## src/rtl/if_prefetch.sv

```systemverilog
// if_prefetch: instruction fetch unit with a small prefetch queue.
//
// A fetch FSM (IDLE / WAIT / DISCARD) keeps at most one instruction-memory
// request outstanding. Returned words are pushed, together with their
// address, into a DEPTH-entry FIFO whose head is presented to decode.
// A jmp flushes the queue and redirects the fetch PC. If a request is still
// in flight when the jmp arrives, its data is dropped when it returns.
//
// Parameters:
//   XLEN     - address width
//   DEPTH    - prefetch queue entries (power of two, >= 2)
//   RESET_PC - first fetch address after reset
//
// Ports:
//   clk           in   clock, all state updates on posedge
//   rst           in   synchronous active-high reset
//   jmp           in   redirect request
//   new_inst_addr in   redirect target, sampled when jmp=1
//   if_stall      in   downstream holds the current instruction
//   imem_req      out  instruction memory request
//   imem_addr     out  request address
//   imem_ack      in   request complete, imem_rdata valid this cycle
//   imem_rdata    in   fetched instruction word
//   inst_valid    out  queue head valid
//   inst_addr     out  address of the head instruction
//   inst          out  head instruction word
//   flush_cnt     out  count of jmp cycles (only with IF_PREFETCH_PERF_EN)
//
// Build option: define IF_PREFETCH_PERF_EN to add the flush_cnt counter.

module if_prefetch #(
    parameter int unsigned      XLEN     = 32,
    parameter int unsigned      DEPTH    = 4,
    parameter logic [XLEN-1:0]  RESET_PC = '0
) (
    input  logic            clk,
    input  logic            rst,
    input  logic            jmp,
    input  logic [XLEN-1:0] new_inst_addr,
    input  logic            if_stall,
    output logic            imem_req,
    output logic [XLEN-1:0] imem_addr,
    input  logic            imem_ack,
    input  logic [31:0]     imem_rdata,
`ifdef IF_PREFETCH_PERF_EN
    output logic [31:0]     flush_cnt,
`endif
    output logic            inst_valid,
    output logic [XLEN-1:0] inst_addr,
    output logic [31:0]     inst
);

    localparam int unsigned AW = $clog2(DEPTH);
    localparam int unsigned CW = AW + 1;

    typedef enum logic [1:0] {
        S_IDLE    = 2'd0,
        S_WAIT    = 2'd1,
        S_DISCARD = 2'd2
    } state_e;

    state_e          state_q, state_d;
    logic [XLEN-1:0] pc_q, pc_d;
    logic [XLEN-1:0] addr_q, addr_d;
    logic [AW-1:0]   rd_ptr_q, wr_ptr_q;
    logic [CW-1:0]   cnt_q;
    logic            push, pop;

    logic [XLEN-1:0] addr_mem [DEPTH];
    logic [31:0]     data_mem [DEPTH];

    // Queue head; outputs read as zero while the queue is empty.
    assign inst_valid = (cnt_q != '0);
    assign inst_addr  = inst_valid ? addr_mem[rd_ptr_q] : '0;
    assign inst       = inst_valid ? data_mem[rd_ptr_q] : 32'h0;

    // A redirect suppresses the pop: the head is being flushed anyway.
    assign pop = inst_valid && !if_stall && !jmp;

    // Fetch FSM next-state, request and push control.
    always_comb begin
        state_d   = state_q;
        pc_d      = pc_q;
        addr_d    = addr_q;
        imem_req  = 1'b0;
        imem_addr = addr_q;
        push      = 1'b0;

        case (state_q)
            S_IDLE: begin
                imem_addr = pc_q;
                if (jmp) begin
                    pc_d = new_inst_addr;
                end else if ((cnt_q - CW'(pop)) < CW'(DEPTH)) begin
                    // Room is reserved here, so the eventual push never overflows.
                    imem_req = 1'b1;
                    addr_d   = pc_q;
                    if (imem_ack) begin
                        push = 1'b1;
                        pc_d = pc_q + XLEN'(4);
                    end else begin
                        state_d = S_WAIT;
                    end
                end
            end
            S_WAIT: begin
                imem_req = 1'b1;
                if (jmp) begin
                    pc_d    = new_inst_addr;
                    state_d = imem_ack ? S_IDLE : S_DISCARD;
                end else if (imem_ack) begin
                    push    = 1'b1;
                    pc_d    = pc_q + XLEN'(4);
                    state_d = S_IDLE;
                end
            end
            S_DISCARD: begin
                imem_req = 1'b1;
                if (jmp) begin
                    pc_d = new_inst_addr;
                end
                // The stale request completes here even under a new jmp;
                // waiting for another ack would never terminate.
                if (imem_ack) begin
                    state_d = S_IDLE;
                end
            end
            default: begin
                state_d = S_IDLE;
            end
        endcase

        if (rst) begin
            imem_req = 1'b0;
        end
    end

    // FSM, PC and queue control registers.
    always_ff @(posedge clk) begin
        if (rst) begin
            state_q  <= S_IDLE;
            pc_q     <= RESET_PC;
            addr_q   <= RESET_PC;
            rd_ptr_q <= '0;
            wr_ptr_q <= '0;
            cnt_q    <= '0;
        end else begin
            state_q <= state_d;
            pc_q    <= pc_d;
            addr_q  <= addr_d;
            if (jmp) begin
                rd_ptr_q <= '0;
                wr_ptr_q <= '0;
                cnt_q    <= '0;
            end else begin
                if (push) begin
                    wr_ptr_q <= wr_ptr_q + AW'(1);
                end
                if (pop) begin
                    rd_ptr_q <= rd_ptr_q + AW'(1);
                end
                cnt_q <= cnt_q + CW'(push) - CW'(pop);
            end
        end
    end

    // Queue storage; no reset needed since the head is masked when empty.
    always_ff @(posedge clk) begin
        if (push && !rst) begin
            addr_mem[wr_ptr_q] <= imem_addr;
            data_mem[wr_ptr_q] <= imem_rdata;
        end
    end

`ifdef IF_PREFETCH_PERF_EN
    logic [31:0] flush_cnt_q;

    // Counts redirect cycles, wrapping naturally at 2^32.
    always_ff @(posedge clk) begin
        if (rst) begin
            flush_cnt_q <= 32'h0;
        end else if (jmp) begin
            flush_cnt_q <= flush_cnt_q + 32'd1;
        end
    end

    assign flush_cnt = flush_cnt_q;
`endif

endmodule

```

## config.mk

```make
export PLATFORM = ihp-sg13g2
export DESIGN_NAME = if_prefetch
export DESIGN_NICKNAME = d
export VERILOG_FILES = /design/src/rtl/if_prefetch.sv
export SDC_FILE = /design/constraint.sdc
export NUM_CORES = 1
export LEC_CHECK = 0
export ABC_AREA = 0
export BUFFER_PORTS_ARGS = -buffer_cell sg13g2_buf_2
export CORE_UTILIZATION = 30
export CTS_CLUSTER_DIAMETER = 200
export CTS_CLUSTER_SIZE = 4
export DETAILED_ROUTE_END_ITERATION = 10
export GPL_TIMING_DRIVEN = 0
export SYNTH_ARGS = -nofsm -noshare
export SYNTH_HDL_FRONTEND = slang
export SYNTH_SLANG_ARGS = --single-unit
```

## constraint.sdc

```tcl
create_clock -name clk -period 1.4 [get_ports clk]
set_input_delay 0.28 -clock clk [delete_from_list [all_inputs] [get_ports clk]]
set_output_delay 0.28 -clock clk [all_outputs]
set_load 0.1 [all_outputs]
```

==> results of run 1 <==
## worst paths after layout
path	slack, ns	cells past startpoint	to	from
setup reg to reg	-0.11	11	addr_mem[2][16]	cnt_q[0]
setup / recovery	-0.19	6	inst_addr[12]	flop
hold reg to reg	0.29	2	addr_q[12]	addr_q[12]
hold / removal	0.12	2	state_q[1]	imem_ack
## final cells by class
cell class                      count  area, µm²
Fill cell                        5114      50500
Sequential cell                   331      16200
Multi-Input combinational cell    780      12100
Timing Repair Buffer              418       8940
Clock buffer                      113       5130
Tie cell                          331       2400
Buffer                             90       2070
Inverter                           13       83.5
Clock inverter                      1       5.44
## what timing repair did
action,in CTS,in global routing
setup endpoints to repair,385,403
resized for setup,504,203
hold buffers,0,0
pin swaps,12,30
setup buffers,91,95
cloned,0,0
## per-stage QoR
step | power (µW) | hold WS, ns | cells | setup slack, ns | instance area [µm²]
floorplan | 15800 | 0.277 | 1569 | -0.122 | 32500
global placement | 16300 | 0.286 | 1733 | -0.801 | 34000
detailed placement | 16400 | 0.288 | 1812 | -1.04 | 34500
CTS | 32600 | 0.0954 | 2007 | -0.276 | 44500
global route | 33500 | 0.0993 | 2077 | -0.298 | 46900
finish | 32700 | 0.124 | 2077 | -0.195 | 46900
## power by group through the flow
stage | Clock (µW) | Sequential, µW | Combinational, µW
2_1_floorplan | 0 | 14000 | 1820
3_3_place_gp | 0 | 14000 | 2260
5_1_grt | 16300 | 14000 | 3140
3_5_place_dp | 0 | 14100 | 2320
6_report | 15800 | 14000 | 2960
4_1_cts | 15900 | 14000 | 2740
## cell families after synthesis
kind of cell              count (synthesis)  synth area share [%]
muxes                                   352                  25.7
DFF                                     331                  54.5
and+or+nand+nor                         292                  8.81
AOI/OAI and AO/OA                       129                  4.31
buffers and inverters                   127                  6.30
xor gates and xnor gates                  7                 0.341
other                                     1                0.0244
## per-layer routing
| metal | vias to the layer above | GRT usage [%] | share of wire (%) |
|---|---|---|---|
| Metal4 | 2 | 0.0447 | 2.1 |
| Metal1 | 6130 | - | - |
| Metal2 | 5450 | 18.0 | 55 |
| Metal5 | - | 0 | 0.059 |
| Metal3 | 210 | 11.9 | 43 |
## Yosys cell counts (all sizes together)
library cell and number:
dfrbpq 331, mux2 288, buf 114, nand2 94, nor2b 68, mux4 64, a21oi 58, nor2 39
o21ai 39, nor3 17, nand2b 14, a22oi 13, inv 13, and2 12, nand3 11, a21o 10
a221oi 9, nor4 8, and3 7, and4 6, nand4 6, nand3b 5, xnor2 5, or2 2
or4 2, xor2 2, or3 1, tiehi 1
## critical path, cell delays in order (launching register included)
cell,delay (ns)
dfrbpq_2,0.20
buf_16,0.10
buf_16,0.08
buf_8,0.07
mux4_1,0.23
nor2b_2,0.16
buf_8,0.13
## sequential cells by signal, summed over array words and instances (netlist names), named ones only
| signal | cells |
|---|---|
| rd_ptr_q | 2 |
| pc_q | 32 |
| addr_q | 32 |
| data_mem | 128 |
| cnt_q | 3 |
| state_q | 2 |
| wr_ptr_q | 2 |
| addr_mem | 128 |
==> flow_metrics.tcl, run 1 <==
set metrics [dict create \
    cts_buffer_depth 3 \
    max_freq_ghz 0.627 \
    die_w_um 350 \
    gp_congestion 0.492 \
    grt_max_degree 17 \
    rows 82 \
    initial_core_util_pct 30.5 \
    maxSlewHeadroom_pct 89.0 \
    yosys.area.top_type "dfrbpq_1" \
    synthCells 1239 \
    ys_types 38 \
    finalHoldViolCount 0 \
    power_density_nw_per_um2 698 \
    coreArea_um2 97500 \
    drt_iter0_markers 496 \
    clkPwrFrac_pct 48.2 \
    clock_skew_ns 0.0107 \
    fin_crit_ns 1.59 \
    syn2layout_area_growth_pct 57.6 \
    slew_violations 0 \
    wl_per_cell_um 34.4 \
    die-area_um2 123000 \
    syn_avg_cell_area_um2 24.0 \
    wl_metal4_mm 1.53 \
    ant_nets 0 \
    setup_tns_ns -17.94 \
    grt_pass1_vias 12644 \
    drv_fanout 1 \
    drv_cap 0 \
    clk_latency_ns 0.33 \
    cell_internal_pwr_uw 27000 \
    crit_type "reg2out" \
    cts_tree "done" \
    clkTransAtPathRegs_ns 0.02 \
    die_y_um 350 \
    antennaDiodeCount 0 \
    violations "fanout limit, setup timing" \
    path_max_fanout 8 \
    irDropWorstVdd_mv 26.4 \
    yosysSeqAreaShare_pct 54.5 \
    drive_gt1_share_pct 30.5 \
    swShare_pct 17.3 \
    setup_ws_ns -0.195 \
    antenna_found_initial 0 \
    dp_hpwl_mm 50.2 \
    cts_root_buf "buf_16" \
    drc 0 \
    layout_commonest_cell "tiehi" \
    portBuffers 164 \
    crit_arrival_ns 1.31 \
    pwr-share-seq_pct 42.7 \
    vias 11792 \
    yosys_warnings 1 \
    wl_metal3_mm 30.5 \
    setup_viol 251 \
    drt-total-wl_mm 71.5 \
    synth_seq_cells 331 \
    via_per_inst 5.68 \
    final_cell_mix "tiehi (331), dfrbpq_1 (322), mux2_1 (256)" \
    cts_buffers 100 \
    cts.sinks 331 \
    hold_class "in2reg" \
    p_sw_uw 5680 \
    grt_overflow 0 \
    metal2_length_mm 39.5 \
    taps 0 \
    period_share_pct 114 \
    syn_area_um2 29800 \
    num-nets-final 2134 \
    critPathCaptureType "output port" \
    io_pins 167 \
    firstDrtPassIters 5 \
    global_route.usage.total_pct 7.35 \
    h-tree-depth 4 \
    p_leak_uw 3.72 \
    cp_data_required_time_ns 1.12 \
    outcome "finished with violations" \
    worst_pin_slew_ns 0.275 \
    startpoint_type "flop" \
    rsz0062_at_grt "true" \
    synth.area.top_cells "dfrbpq_1 (54%), mux2_1 (18%), mux4_1 (8.2%)" \
    combPwrFrac_pct 9.0 \
    postLayoutCoreUtil_pct 48.1 \
    synth.top_cell.area_share_pct 54.5 \
    grt_pass1_wl_mm 102 \
]
No activity file was read; power rests on OpenSTA's default activity.
==> inputs of run 2 (changes only) <==
- CTS_BUF_LIST: unset -> sg13g2_buf_8
==> flow_metrics.tcl, run 2 (synthesized netlist as in run 1, its figures left out) <==
set metrics [dict create \
    clkTransAtPathRegs_ns 0.03 \
    max_freq_ghz 0.603 \
    setup_tns_ns -20.25 \
    clk_latency_ns 0.36 \
    crit_path_frequent_cell "buf_16" \
    outcome "finished with violations" \
    cts_tree "done" \
    setup_viol 260 \
    coreArea_um2 97500 \
    taps 0 \
    rr_startpoint "cnt_q[0]" \
    largestRegisters "addr_mem x128, data_mem x128" \
    metal2_length_mm 38.4 \
    drt_iter0_markers 486 \
    path_max_fanout 8 \
    maxSlewHeadroom_pct 89.8 \
    drv_cap 0 \
    rows 82 \
    crit_type "reg2out" \
    crit_path_cell_trace "buf_16 -> buf_8 -> buf_16 -> buf_16 -> mux4_1 -> nor2b_2 -> buf_8" \
    final_cell_mix "tiehi (331), dfrbpq_1 (321), mux2_1 (256)" \
    cp_slowest_cell "mux4_1" \
    initial_core_util_pct 30.5 \
    die-area_um2 123000 \
    dp_hpwl_mm 50.2 \
    grt_max_degree 17 \
    antennaDiodeCount 0 \
    hold_slack_ns 0.0945 \
    power_density_nw_per_um2 584 \
    violations "fanout limit, setup timing" \
    portBuffers 164 \
    worstRegToRegCells 12 \
    io_pins 167 \
    cts_buffers 100 \
    crit_family "buffers and inverters" \
    grt_overflow 0 \
    cts.sinks 331 \
    p_leak_uw 3.78 \
    slew_violations 0 \
    grt_pass1_vias 12603 \
    cp_slowest_stage_delay_ns 0.22 \
    firstDrtPassIters 4 \
    wl_per_cell_um 33.7 \
    crit_path_end "inst[11]" \
    global_route.usage.total_pct 7.28 \
    ant_nets 0 \
    cp.depth 7 \
    drv_fanout 1 \
    drt-total-wl_mm 69.8 \
    grt_pass1_wl_mm 101 \
    rsz0062_at_grt "true" \
    worst_pin_slew_ns 0.255 \
    pre_cts_ws_ns -1.04 \
    gp_congestion 0.492 \
    h-tree-depth 4 \
    period_share_pct 118 \
    finalHoldViolCount 0 \
    power.total_uw 25900 \
    cts_buffer_depth 3 \
    die_w_um 350 \
    drc 0 \
    hold_class "in2reg" \
    wl_metal3_mm 30.4 \
    via_per_inst 5.64 \
    layout_commonest_cell "tiehi" \
    crit_buf_inv 5 \
    drive_gt1_share_pct 30.9 \
    vias 11675 \
    timing.rr.end "data_mem[3][26]" \
    cp_data_required_time_ns 1.12 \
    crit_arrival_ns 1.38 \
    clock_skew_ns 0.0125 \
    hold_buffers 0 \
    critPathCaptureType "output port" \
    postLayoutCoreUtil_pct 45.6 \
    syn2layout_area_growth_pct 49.1 \
    irDropWorstVdd_mv 11.8 \
    num-nets-final 2128 \
    wl_metal4_mm 1.08 \
    die_y_um 350 \
    startpoint_type "flop" \
    setup_ws_ns -0.258 \
    fin_crit_ns 1.66 \
    highest_layer "Metal4" \
    antenna_found_initial 0 \
    cts_root_buf "buf_8" \
    r2r_setup_slack_ns -0.07 \
]
run 2: cell count changes in the layout (fill, tap and decap cells not counted), moves of 9 or more:
cell and change:
buf_1 -9, buf_16 -110, buf_2 +9, buf_8 +104
run 2: per-stage QoR:
stage,cell area (µm²),std cells
finish,44400,2071
global route,44400,2071
CTS,42400,2026
detailed placement,34500,1812
global placement,34000,1733
floorplan,32500,1569
run 2: area by class of cell:
type | instances | area (µm²)
clock buffer | 113 | 2670
fill | 5371 | 53100
multi-input combinational | 780 | 12100
buffer | 89 | 2080
tie | 331 | 2400
inverter | 13 | 76.2
timing repair buffer | 413 | 8870
clock inverter | 1 | 5.44
sequential | 331 | 16200
run 2: worst min path at each step:
stage,startpoint,to,slack [ns],cells after the start
floorplan,addr_q[10],addr_q[10],0.28,2
global placement,addr_q[15],addr_q[15],0.29,2
detailed placement,addr_q[12],addr_q[12],0.29,2
CTS,new_inst_addr[0],pc_q[0],0.05,3
global route,imem_ack,state_q[1],0.04,2
finish,imem_ack,state_q[1],0.09,2
run 2: power by group:
part           switching, µW  internal, µW
clock                   3110          5880
combinational           1300          1670
sequential               249         13700
run 2: metal layers:
layer | vias to the layer above | GRT usage [%]
Metal4 | 0 | 0.0516
Metal2 | 5367 | 17.7
Metal5 | - | 0
Metal1 | 6141 | -
Metal3 | 167 | 11.9
run 2: worst reg2reg max path, stage by stage (launching register included):
cell      delay, ns
dfrbpq_2       0.20
buf_2          0.09
nor3_2         0.10
nand2b_2       0.12
nand2_2        0.07
nor2_2         0.09
nand3_1        0.12
buf_8          0.12
buf_16         0.09
buf_16         0.08
buf_16         0.07
buf_16         0.08
mux2_1         0.13
run 2: repair_timing:
item / CTS / global route
pin swaps: 21 / 26
endpoints found under the setup margin: 381 / 402
cloned: 0 / 0
setup buffers: 112 / 75
resized for setup: 545 / 167
==> inputs of run 3 (changes only) <==
- CORE_UTILIZATION: 30 -> 55
- PLACE_DENSITY: unset -> 0.77
==> flow_metrics.tcl, run 3 (synthesized netlist as in run 1, its figures left out) <==
set metrics [dict create \
    outcome "finished with violations" \
    violations "fanout limit, setup timing" \
    syn2layout_area_growth_pct 48.9 \
    taps 0 \
    hold_class "in2reg" \
    cts_buffers 100 \
    via_per_inst 6.00 \
    maxSlewHeadroom_pct 88.9 \
    fin_crit_ns 1.59 \
    ant_nets 0 \
    antennaDiodeCount 0 \
    clock_skew_ns 0.0141 \
    cts_buffer_depth 3 \
    worst_pin_slew_ns 0.277 \
    portBuffers 164 \
    dp_hpwl_mm 42.4 \
    gp_congestion 0.522 \
    p_leak_uw 1.12 \
    drv_cap 0 \
    drive_gt1_share_pct 30.9 \
    clkTransAtPathRegs_ns 0.03 \
    vias 12481 \
    multiInputGateArea_um2 12100 \
    firstDrtPassIters 5 \
    drv_fanout 1 \
    global_route.usage.total_pct 11.6 \
    io_pins 167 \
    clk_latency_ns 0.34 \
    grt_pass1_wl_mm 97.0 \
    period_share_pct 113 \
    fill_cells 1604 \
    die-area_um2 71600 \
    r2r_setup_slack_ns -0.12 \
    final_cell_mix "tiehi (331), dfrbpq_1 (321), mux2_1 (256)" \
    largestRegisters "addr_mem x128, data_mem x128" \
    finalHoldViolCount 0 \
    num-nets-final 2136 \
    startpoint_type "flop" \
    power.total_uw 26000 \
    die_w_um 268 \
    cp_slowest_cell "mux4_1" \
    grt_overflow 0 \
    drt_iter0_markers 902 \
    wl_per_cell_um 33.1 \
    initial_core_util_pct 55.6 \
    max_freq_ghz 0.630 \
    die_y_um 268 \
    postLayoutCoreUtil_pct 82.7 \
    antenna_found_initial 0 \
    crit_path_cell_trace "buf_16 -> buf_8 -> buf_16 -> mux4_1 -> nor2b_2 -> buf_8" \
    coreArea_um2 53600 \
    critPathCaptureType "output port" \
    slew_violations 0 \
    irDropWorstVdd_mv 12.8 \
    drc 0 \
    power_density_nw_per_um2 587 \
    grt_max_degree 17 \
    drt-total-wl_mm 68.7 \
    path_max_fanout 8 \
    setup_viol 330 \
    cts_tree "done" \
    cts.sinks 331 \
    crit_type "reg2out" \
    setup_ws_ns -0.187 \
    cts_root_buf "buf_8" \
    rows 61 \
    crit_arrival_ns 1.31 \
    cp_slowest_stage_delay_ns 0.22 \
    rsz0062_at_grt "true" \
    h-tree-depth 4 \
    layout_commonest_cell "tiehi" \
    grt_pass1_vias 12747 \
    cp_data_required_time_ns 1.12 \
    seqCellArea_um2 16200 \
    pre_cts_ws_ns -0.871 \
]
==> run 3: timing repair <==
item	CTS	global route
endpoints found under the hold margin	0	0
setup buffers	124	76
hold buffers	0	0
gates cloned	0	0
pin swaps	18	40
endpoints found under the setup margin	389	402
resized for setup	574	148
==> run 3: critical path, delay by kind of cell, from the launching register on <==
kind / cells / cell delay (ns)
simple gates: 1 / 0.14
buf+inv: 4 / 0.39
flops: 1 / 0.20
mux: 1 / 0.22
==> run 3: routing by layer <==
metal   GRT usage (%)  part of all wire (%)  routed length, µm
Metal4          0.168                   3.8               2610
Metal3           17.5                    40              27700
Metal5              0                  0.11                 73
Metal2           30.0                    56              38400
==> run 3: final cells by class <==
cell class              count  area share, %
plain buffers              85           4.52
clock buffers             113           6.01
clock inverters             1         0.0123
inverters                  13          0.188
multi-input cells         780           27.3
flip-flops and latches    331           36.6
tie cells                 331           5.42
repair buffers            425           20.0
==> run 3: worst paths after layout <==
path | startpoint | endpoint | cells after the start
max | flop | inst[6] | 6
min | new_inst_addr[1] | pc_q[1] | 3
max reg2reg | state_q[1] | data_mem[2][24] | 11
min reg2reg | addr_q[24] | addr_q[24] | 2
==> run 3: per-stage QoR <==
stage               area (µm²)  hold WS [ns]  instances  TNS [ns]
CTS                      43000        0.0932       2035    -28.49
floorplan                32500         0.277       1569     -6.10
global route             44300        0.0932       2079    -53.48
global placement         34000         0.285       1733    -61.79
detailed placement       34500         0.290       1812   -225.30
finish                   44300         0.119       2079    -26.45
==> run 3: where the power goes <==
part | internal (µW) | switching, µW
logic | 1660 | 1340
clock network | 5880 | 3130
registers | 13700 | 278
